[src/rtl/cpu_pkg.sv]
// Shared types for the CPU memory subsystem.
//   arb_state_e : memory arbiter state (round-robin, loader lock, forced CPU yield)
//   req_id_e    : requester identity, used for fairness history and read ownership
package cpu_pkg;

  typedef enum logic [1:0] {
    ARB_RR    = 2'd0,
    ARB_LOCK  = 2'd1,
    ARB_YIELD = 2'd2
  } arb_state_e;

  typedef enum logic {
    REQ_CPU = 1'b0,
    REQ_LDR = 1'b1
  } req_id_e;

endpackage

[src/rtl/burst_limiter.sv]
// Saturating beat counter for the loader burst lock.
// Ports:
//   clk, reset : clock, asynchronous active-high reset
//   clear      : restart the count; together with inc the count restarts at 1
//   inc        : count one accepted beat (holds once MAX is reached)
//   at_max     : count has reached MAX
module burst_limiter #(
  parameter int unsigned MAX = 4,
  parameter int unsigned W   = 4
) (
  input  logic clk,
  input  logic reset,
  input  logic clear,
  input  logic inc,
  output logic at_max
);

  logic [W-1:0] count_q;

  assign at_max = (count_q == W'(MAX));

  always_ff @(posedge clk or posedge reset) begin
    if (reset) begin
      count_q <= '0;
    end else if (clear) begin
      // clear+inc is the lock-entry beat, which already counts as the first
      count_q <= inc ? W'(1) : '0;
    end else if (inc && !at_max) begin
      count_q <= count_q + W'(1);
    end
  end

endmodule

[src/rtl/mem_arbiter.sv]
// Arbiter sharing the single-port synchronous-read RAM between the CPU and the
// program loader. Round-robin between requesters; the loader may lock the RAM
// for a burst but yields to a waiting CPU after MAX_BURST beats.
// Ports:
//   clk, reset                              : clock, asynchronous active-high reset
//   cpu_req/we/addr/wdata -> cpu_gnt        : CPU request, combinational grant
//   cpu_rvalid, cpu_rdata                   : CPU read return (1 cycle after grant)
//   ldr_req/we/addr/wdata/lock -> ldr_gnt   : loader request, combinational grant
//   ldr_rvalid, ldr_rdata                   : loader read return
//   ram_en/we/addr/wdata, ram_rdata         : RAM port
module mem_arbiter
  import cpu_pkg::*;
#(
  parameter int unsigned N         = 8,
  parameter int unsigned MAX_BURST = 4
) (
  input  logic         clk,
  input  logic         reset,
  input  logic         cpu_req,
  input  logic         cpu_we,
  input  logic [N-1:0] cpu_addr,
  input  logic [N-1:0] cpu_wdata,
  output logic         cpu_gnt,
  output logic         cpu_rvalid,
  output logic [N-1:0] cpu_rdata,
  input  logic         ldr_req,
  input  logic         ldr_we,
  input  logic [N-1:0] ldr_addr,
  input  logic [N-1:0] ldr_wdata,
  input  logic         ldr_lock,
  output logic         ldr_gnt,
  output logic         ldr_rvalid,
  output logic [N-1:0] ldr_rdata,
  output logic         ram_en,
  output logic         ram_we,
  output logic [N-1:0] ram_addr,
  output logic [N-1:0] ram_wdata,
  input  logic [N-1:0] ram_rdata
);

  arb_state_e arb_q, arb_d;
  req_id_e    last_q, last_d;
  req_id_e    rd_owner_q;
  logic       cpu_rvalid_q, ldr_rvalid_q;
  logic       burst_clear, burst_inc, burst_at_max;
  logic       rr_cpu, rr_ldr;

  burst_limiter #(
    .MAX (MAX_BURST),
    .W   (4)
  ) u_burst (
    .clk    (clk),
    .reset  (reset),
    .clear  (burst_clear),
    .inc    (burst_inc),
    .at_max (burst_at_max)
  );

  // Round-robin choice: on a tie the side that was not served last wins
  assign rr_cpu = cpu_req && (!ldr_req || (last_q == REQ_LDR));
  assign rr_ldr = ldr_req && !rr_cpu;

  always_comb begin
    cpu_gnt     = 1'b0;
    ldr_gnt     = 1'b0;
    arb_d       = arb_q;
    last_d      = last_q;
    burst_clear = 1'b0;
    burst_inc   = 1'b0;

    unique case (arb_q)
      ARB_RR: begin
        cpu_gnt = rr_cpu;
        ldr_gnt = rr_ldr;
        if (rr_ldr && ldr_lock) begin
          arb_d       = ARB_LOCK;
          burst_clear = 1'b1;
          burst_inc   = 1'b1;
        end
      end
      ARB_LOCK: begin
        if (!ldr_lock) begin
          cpu_gnt = rr_cpu;
          ldr_gnt = rr_ldr;
          arb_d   = ARB_RR;
        end else if (burst_at_max && cpu_req) begin
          // Nobody is granted on the hand-over cycle
          arb_d = ARB_YIELD;
        end else begin
          ldr_gnt   = ldr_req;
          burst_inc = ldr_req;
        end
      end
      ARB_YIELD: begin
        // Either the CPU beat is taken now or the CPU has withdrawn: leave in both cases
        cpu_gnt = cpu_req;
        if (ldr_lock) begin
          arb_d       = ARB_LOCK;
          burst_clear = 1'b1;
        end else begin
          arb_d = ARB_RR;
        end
      end
      default: arb_d = ARB_RR;
    endcase

    if (cpu_gnt) begin
      last_d = REQ_CPU;
    end else if (ldr_gnt) begin
      last_d = REQ_LDR;
    end
  end

  assign ram_en    = cpu_gnt | ldr_gnt;
  assign ram_we    = (cpu_gnt & cpu_we) | (ldr_gnt & ldr_we);
  assign ram_addr  = cpu_gnt ? cpu_addr  : ldr_addr;
  assign ram_wdata = cpu_gnt ? cpu_wdata : ldr_wdata;

  always_ff @(posedge clk or posedge reset) begin
    if (reset) begin
      arb_q        <= ARB_RR;
      last_q       <= REQ_LDR;
      rd_owner_q   <= REQ_CPU;
      cpu_rvalid_q <= 1'b0;
      ldr_rvalid_q <= 1'b0;
    end else begin
      arb_q        <= arb_d;
      last_q       <= last_d;
      cpu_rvalid_q <= cpu_gnt & ~cpu_we;
      ldr_rvalid_q <= ldr_gnt & ~ldr_we;
      if (ram_en) begin
        rd_owner_q <= cpu_gnt ? REQ_CPU : REQ_LDR;
      end
    end
  end

  assign cpu_rvalid = cpu_rvalid_q && (rd_owner_q == REQ_CPU);
  assign ldr_rvalid = ldr_rvalid_q && (rd_owner_q == REQ_LDR);
  assign cpu_rdata  = cpu_rvalid ? ram_rdata : '0;
  assign ldr_rdata  = ldr_rvalid ? ram_rdata : '0;

endmodule

[config.mk]
export PLATFORM = asap7
export DESIGN_NAME = mem_arbiter
export DESIGN_NICKNAME = d
export VERILOG_FILES = /design/src/rtl/cpu_pkg.sv /design/src/rtl/burst_limiter.sv /design/src/rtl/mem_arbiter.sv
export SDC_FILE = /design/constraint.sdc
export NUM_CORES = 1
export LEC_CHECK = 0
export ABC_AREA = 1
export BUFFER_PORTS_ARGS = -buffer_cell BUFx4_ASAP7_75t_R
export CAP_MARGIN = 20
export CORE_ASPECT_RATIO = 0.75
export CORE_MARGIN = 0.5
export CORE_UTILIZATION = 45
export CORNER = BC
export DETAILED_ROUTE_END_ITERATION = 7
export PLACE_DENSITY_LB_ADDON = 0.08
export SYNTH_ARGS = -nofsm -noshare
export SYNTH_HDL_FRONTEND = slang
export SYNTH_HIERARCHICAL = 1
export SYNTH_MINIMUM_KEEP_SIZE = 0
export SYNTH_SLANG_ARGS = --single-unit
[constraint.sdc]
# times in ps, capacitances in fF
create_clock -name clk -period 280 [get_ports clk]
set_input_delay 14 -clock clk [delete_from_list [all_inputs] [get_ports clk]]
set_output_delay 14 -clock clk [all_outputs]
set_load 1 [all_outputs]
==> impl_metrics.json, run 1 <==
{
  "rr_endpoint": "u_burst/count_q[0]",
  "synth_flop_cell": "DFFASRHQNx1_ASAP7_75t_R",
  "reg2reg_depth": 9,
  "worst-endpoint-required_ps": 266,
  "cts-htree-levels": 1,
  "grt_first_pass_wirelength_um": 624,
  "yosysWarningCount": 33,
  "multi_input_area_um2": 10.5,
  "run_status": "finished, final reports clean",
  "postSynth.asyncResetShare_pct": 100,
  "grt_max_degree": 28,
  "vias": 1533,
  "critical_path_arrival_ps": 235,
  "relSlewSlack_pct": 74.5,
  "vias_in_the_first_global_route": 1526,
  "synthSimpleGateAreaFrac_pct": 38.2,
  "setup.reg_to_reg.worst_slack_ps": 48,
  "ant_nets": 0,
  "cts.clk_slew.worst_paths_ps": 13,
  "adder_cell_share_of_the_synthesized_area_pct": 0,
  "worstSkewPairLatency_ps": 29,
  "fin_crit_sh_pct": 88.9,
  "dr.max_layer_used": "M5",
  "ys_types": 26,
  "criticalPathCategory": "register to output port",
  "m4RoutedLength_um": 52,
  "port_buffers": 84,
  "power_per_cell_area_nw_per_um2": 18300,
  "chipWidth_um": 8.09,
  "critical_path_peak_fanout": 27,
  "setup_total_negative_slack_ps": 0,
  "m3_length_um": 169,
  "crit_start": "arb_q[1]",
  "total_clock_buffers_created_by_cts": 3,
  "avgViaCountPerCell": 5.46,
  "floorplan.rows": 19,
  "fmax_mhz": 4020,
  "p_leak_nw": 16.0,
  "clockRootBuffer": "BUFx2_ASAP7_75t_R",
  "floorplan.core_area_um2": 36.0,
  "compound_cell_area_share_of_the_yosys_netlist_pct": 23.8,
  "gp_congestion": 0.567,
  "clock_sink_count": 10,
  "setup_viol": 0,
  "drt-initial-drc-count": 16,
  "hpwl_um": 332,
  "syn_avg_cell_area_um2": 0.113,
  "layout-area-overhead-vs-synth_pct": 56.5,
  "grt_setup_unrepaired": "no",
  "ys_ff_latch": 10,
  "m2_length_um": 128,
  "avgRoutedWirePerCell_um": 1.31,
  "num-nets-final": 292,
  "synth_comb_area_leader": "simple AND/OR/NAND/NOR gates",
  "fin_worst_skew_ps": 1.57,
  "clockBufferDepth": 2,
  "global_route.overflow_total": 0,
  "timing.rr.start": "u_burst/count_q[0]",
  "setup_slack_ps": 31.0,
  "routed_wl_um": 367,
  "initial_core_utilization_pct": 47.0,
  "grt.total_usage_pct": 9.28,
  "cp-start-kind": "register",
  "postSynthCellCount": 150,
  "post_route_cells_drive_above_1_share_pct": 48.6,
  "drt-pass1-iter-count": 2,
  "die-area_um2": 51.0,
  "post-route-min-period_ps": 249,
  "remaining_drc_errors": 0,
  "vdd.ir_drop.worst_uv": 3950,
  "timing_worst_slew_pin_value_ps": 81.7,
  "crit_path_end_kind": "output port",
  "fill_cell_total_of_the_finished_layout": 201,
  "place_worst_setup_slack_ps": 50.5,
  "design.portCount": 85,
  "cts_setup_buffers": 0,
  "netlist_area_um2": 16.9,
  "die_height_um": 6.31,
  "max-cap-violations": 0,
  "antenna_diodes": 0,
  "hold_path_class": "primary input to async pin",
  "finalHoldViolations": 0,
  "final-max-slew-violation-count": 0,
  "synth.yosys.seq_area_share_pct": 22.4,
  "area.sequential_um2": 3.79,
  "cts_tree": "built",
  "synth-xor-area-share_pct": 0
}
[worst max path at each step]
stage	endpoint	slack, ps	cells after the start
detailed placement	u_burst/count_q[0]	51	9
finish	ram_wdata[0]	31	7
CTS	ram_en	31	6
floorplan	u_burst/count_q[0]	66	10
global route	ram_wdata[0]	22	7
global placement	u_burst/count_q[0]	57	9
[cell usage after synthesis (2+ instances only)]
cell                     count  share of area (%)
INVx1_ASAP7_75t_R           29                7.5
NAND2x1_ASAP7_75t_R         23                 12
OAI21x1_ASAP7_75t_R         23                 16
AND2x2_ASAP7_75t_R          12                6.2
DFFASRHQNx1_ASAP7_75t_R     10                 22
AND3x1_ASAP7_75t_R           8                4.1
NOR2x1_ASAP7_75t_R           8                4.1
AOI21x1_ASAP7_75t_R          7                4.8
BUFx6f_ASAP7_75t_R           3                2.6
INVx2_ASAP7_75t_R            3                1.0
NAND3x1_ASAP7_75t_R          3                2.8
AND2x4_ASAP7_75t_R           2                1.7
AO21x1_ASAP7_75t_R           2                1.0
BUFx12f_ASAP7_75t_R          2                3.1
NAND2x2_ASAP7_75t_R          2                1.7
NOR2x2_ASAP7_75t_R           2                1.7
TIEHIx1_ASAP7_75t_R          2               0.52
[through the flow]
stage	power (W)	util, %	std cells	area (µm²)	hold WS, ps
2_1_floorplan	0.000360	-	158	17.3	9.26
3_3_place_gp	0.000448	72.4	275	26.1	28.0
3_5_place_dp	0.000454	72.4	275	26.1	27.9
4_1_cts	0.000487	73.6	281	26.5	2.69
5_1_grt	0.000503	73.6	281	26.5	2.28
6_report	0.000484	73.6	281	26.5	3.12
[power breakdown]
group          switching (W)  internal [W]  leakage [nW]   total, W
registers          0.0000369     0.0000741          1.09   0.000111
clock network      0.0000173     0.0000144         0.130  0.0000317
logic               0.000169      0.000172          14.8   0.000341
[sequential cells by signal, summed over array words and instances (netlist names)]
register / flops
ldr_rvalid_q: 1
rd_owner_q: 1
last_q: 1
arb_q: 2
u_burst/count_q: 4
cpu_rvalid_q: 1
[worst max-delay path, cell delays in order (launching register included)]
cell and delay, ps:
DFFASRHQNx1_ASAP7_75t_R 56, INVx2_ASAP7_75t_R 13, NAND3x1_ASAP7_75t_R 13, OAI21x1_ASAP7_75t_R 35, BUFx6f_ASAP7_75t_R 35, NAND2x1_ASAP7_75t_R 17
OAI21x1_ASAP7_75t_R 10, BUFx4_ASAP7_75t_R 20
[layout by cell type (no fill, tap or decap), types with 6 or more instances in the layout]
master                   count
AND2x2_ASAP7_75t_R          12
AND3x1_ASAP7_75t_R           8
AOI21x1_ASAP7_75t_R          7
BUFx2_ASAP7_75t_R            6
BUFx4_ASAP7_75t_R           84
DFFASRHQNx1_ASAP7_75t_R     10
INVx1_ASAP7_75t_R           29
NAND2x1_ASAP7_75t_R         23
NOR2x1_ASAP7_75t_R           8
OAI21x1_ASAP7_75t_R         23
TIEHIx1_ASAP7_75t_R         10
[logic make-up (layout without fill, tap and decap cells)]
group	after synthesis	after routing
and+or+nand+nor	64	64
buffers and inverters	39	124
AOI/OAI and AO/OA	35	35
DFF	10	10
other	2	10
[per-layer routing]
metal | up-vias | GRT usage (%)
M7 | - | 0
M3 | 122 | 18.0
M2 | 738 | 20.0
M1 | 636 | -
M4 | 37 | 5.07
M5 | 0 | 2.41
M6 | 0 | 0
[repair_timing]
action,CTS,global route
gates resized for setup,0,0
hold buffers,3,0
endpoints found under the hold margin,11,0
[layout make-up]
cell class | instances | area share [%]
repair buffers | 88 | 33.7
tie cells | 10 | 1.65
well taps | 38 | 4.18
multi-input cells | 99 | 39.6
clock buffers | 3 | 0.825
flip-flops and latches | 10 | 14.3
inverters | 33 | 5.77
Note: power is estimated with default switching activity, not from simulation.
==> run 2: changes to the inputs <==
- CORE_UTILIZATION: 45 -> 42
==> impl_metrics.json, run 2 (synthesis gave the netlist of run 1 again) <==
{
  "reg2reg_depth": 9,
  "layout_commonest_cell": "BUFx4_ASAP7_75t_R",
  "grt_setup_unrepaired": "no",
  "fin_worst_skew_ps": 1.72,
  "global_route.overflow_total": 0,
  "hpwl_um": 304,
  "die_height_um": 6.50,
  "floorplan.core_area_um2": 39.4,
  "port_buffers": 84,
  "final_cell_area_um2": 26.7,
  "criticalPathCategory": "register to output port",
  "run_status": "finished, final reports clean",
  "vias_in_the_first_global_route": 1367,
  "post-route-min-period_ps": 251,
  "setup_slack_ps": 29.4,
  "clock_sink_count": 10,
  "place_inst": 277,
  "switching_share_pct": 44.4,
  "timing.rr.start": "u_burst/count_q[0]",
  "cts-htree-levels": 1,
  "grt_max_degree": 38,
  "post_route_cells_drive_above_1_share_pct": 48.8,
  "chipWidth_um": 8.33,
  "critical_path_peak_fanout": 37,
  "timing_worst_slew_pin_value_ps": 108,
  "internal_cell_power_w": 0.000278,
  "largest_register_ff_count": 4,
  "combPwrFrac_pct": 67.9,
  "final-max-slew-violation-count": 0,
  "grt.total_usage_pct": 8.03,
  "place_worst_setup_slack_ps": 53.4,
  "cts_tree": "built",
  "m3_length_um": 128,
  "die-area_um2": 54.2,
  "cts.clk_slew.worst_paths_ps": 15,
  "power.clock.fraction_pct": 9.9,
  "crit_path_end_kind": "output port",
  "ctsResizeCount": 0,
  "grt_first_pass_wirelength_um": 561,
  "drt-initial-drc-count": 29,
  "worstSkewPairLatency_ps": 29,
  "vias": 1477,
  "hold_path_class": "primary input to async pin",
  "cts_setup_buffers": 0,
  "avgViaCountPerCell": 5.20,
  "total_clock_buffers_created_by_cts": 3,
  "design.portCount": 85,
  "gp_congestion": 0.494,
  "crit_start": "arb_q[1]",
  "setup_viol": 0,
  "ant_nets": 0,
  "fin_crit_sh_pct": 89.5,
  "power_per_cell_area_nw_per_um2": 18700,
  "layoutNonFillerInstCount": 284,
  "most-common-layout-cells": "BUFx4_ASAP7_75t_R, INVx1_ASAP7_75t_R, OAI21x1_ASAP7_75t_R, NAND2x1_ASAP7_75t_R, AND2x2_ASAP7_75t_R",
  "avgRoutedWirePerCell_um": 1.18,
  "seqPwrFrac_pct": 22.2,
  "p_switching_w": 0.000222,
  "clockRootBuffer": "BUFx2_ASAP7_75t_R",
  "initial_core_utilization_pct": 43.0,
  "m2_length_um": 128,
  "layout-area-overhead-vs-synth_pct": 57.6,
  "worst-endpoint-required_ps": 266,
  "finalHoldViolations": 0,
  "drt-pass1-iter-count": 3,
  "placedInstanceArea_um2": 26.1,
  "clockBufferDepth": 2,
  "fin_worst_hold_slack_ps": 2.29,
  "fmax_mhz": 3990,
  "cp-start-kind": "register",
  "remaining_drc_errors": 0,
  "p_leak_nw": 16.1,
  "num-nets-final": 292,
  "vdd.ir_drop.worst_uv": 4130,
  "antenna_diodes": 0,
  "max-cap-violations": 0,
  "critical_path_arrival_ps": 237,
  "m4RoutedLength_um": 51,
  "top_reg_by_flops": "u_burst/count_q",
  "floorplan.rows": 20,
  "routed_wl_um": 334,
  "biggestRegsByFlops": "u_burst/count_q (4), arb_q (2)",
  "relSlewSlack_pct": 66.2,
  "setup_total_negative_slack_ps": 0
}
-- run 2: changes by cell type in the layout (fill, tap and decap cells not counted) --
cell | before | now
BUFx3_ASAP7_75t_R | 0 | 1
BUFx6f_ASAP7_75t_R | 1 | 0
BUFx8_ASAP7_75t_R | 0 | 1
-- run 2: worst paths after layout --
kind | to | slack, ps
hold / removal | u_burst/count_q[0] | 2
setup reg to reg | u_burst/count_q[0] | 52
setup / recovery | ram_addr[5] | 29
min in group clk | ldr_rvalid_q | 7
hold reg to reg | u_burst/count_q[1] | 47
max in group asynchronous | last_q | 248
-- run 2: critical path, cell delays in order (launching register included) --
cell                     delay [ps]
DFFASRHQNx1_ASAP7_75t_R          57
INVx2_ASAP7_75t_R                13
NAND3x1_ASAP7_75t_R              13
OAI21x1_ASAP7_75t_R              10
BUFx3_ASAP7_75t_R                40
NAND2x1_ASAP7_75t_R              25
OAI21x1_ASAP7_75t_R              10
BUFx4_ASAP7_75t_R                22
-- run 2: power groups by stage --
stage	Sequential [W]	Combinational, W	Clock [W]
finish	0.000111	0.000339	0.0000493
global route	0.000113	0.000355	0.0000527
CTS	0.000111	0.000341	0.0000498
detailed placement	0.000112	0.000340	0
global placement	0.000112	0.000340	0
floorplan	0.000102	0.000258	0
-- run 2: what timing repair did --
action | in CTS | in global routing
setup endpoints to repair | 0 | 0
endpoints found under the hold margin | 12 | 0
hold buffers | 3 | 0
-- run 2: final cells by class --
class / instances / area [µm²]
fillers: 245 / 12.7
multi-input cells: 99 / 10.5
repair buffers: 88 / 8.88
flip-flops and latches: 10 / 3.79
inverters: 33 / 1.53
well taps: 40 / 1.17
tie cells: 10 / 0.437
clock buffers: 4 / 0.394
-- run 2: metrics by stage --
stage / utilization, % / power [W]
2_1_floorplan: - / 0.000360
3_3_place_gp: 66.3 / 0.000452
3_5_place_dp: 66.3 / 0.000453
4_1_cts: 67.8 / 0.000503
5_1_grt: 67.8 / 0.000521
6_report: 67.8 / 0.000499
-- run 2: routing by layer --
metal,global-route usage [%],vias up
M7,0,-
M2,18.9,686
M3,14.0,106
M6,0,0
M4,4.92,46
M1,-,637
M5,1.98,2
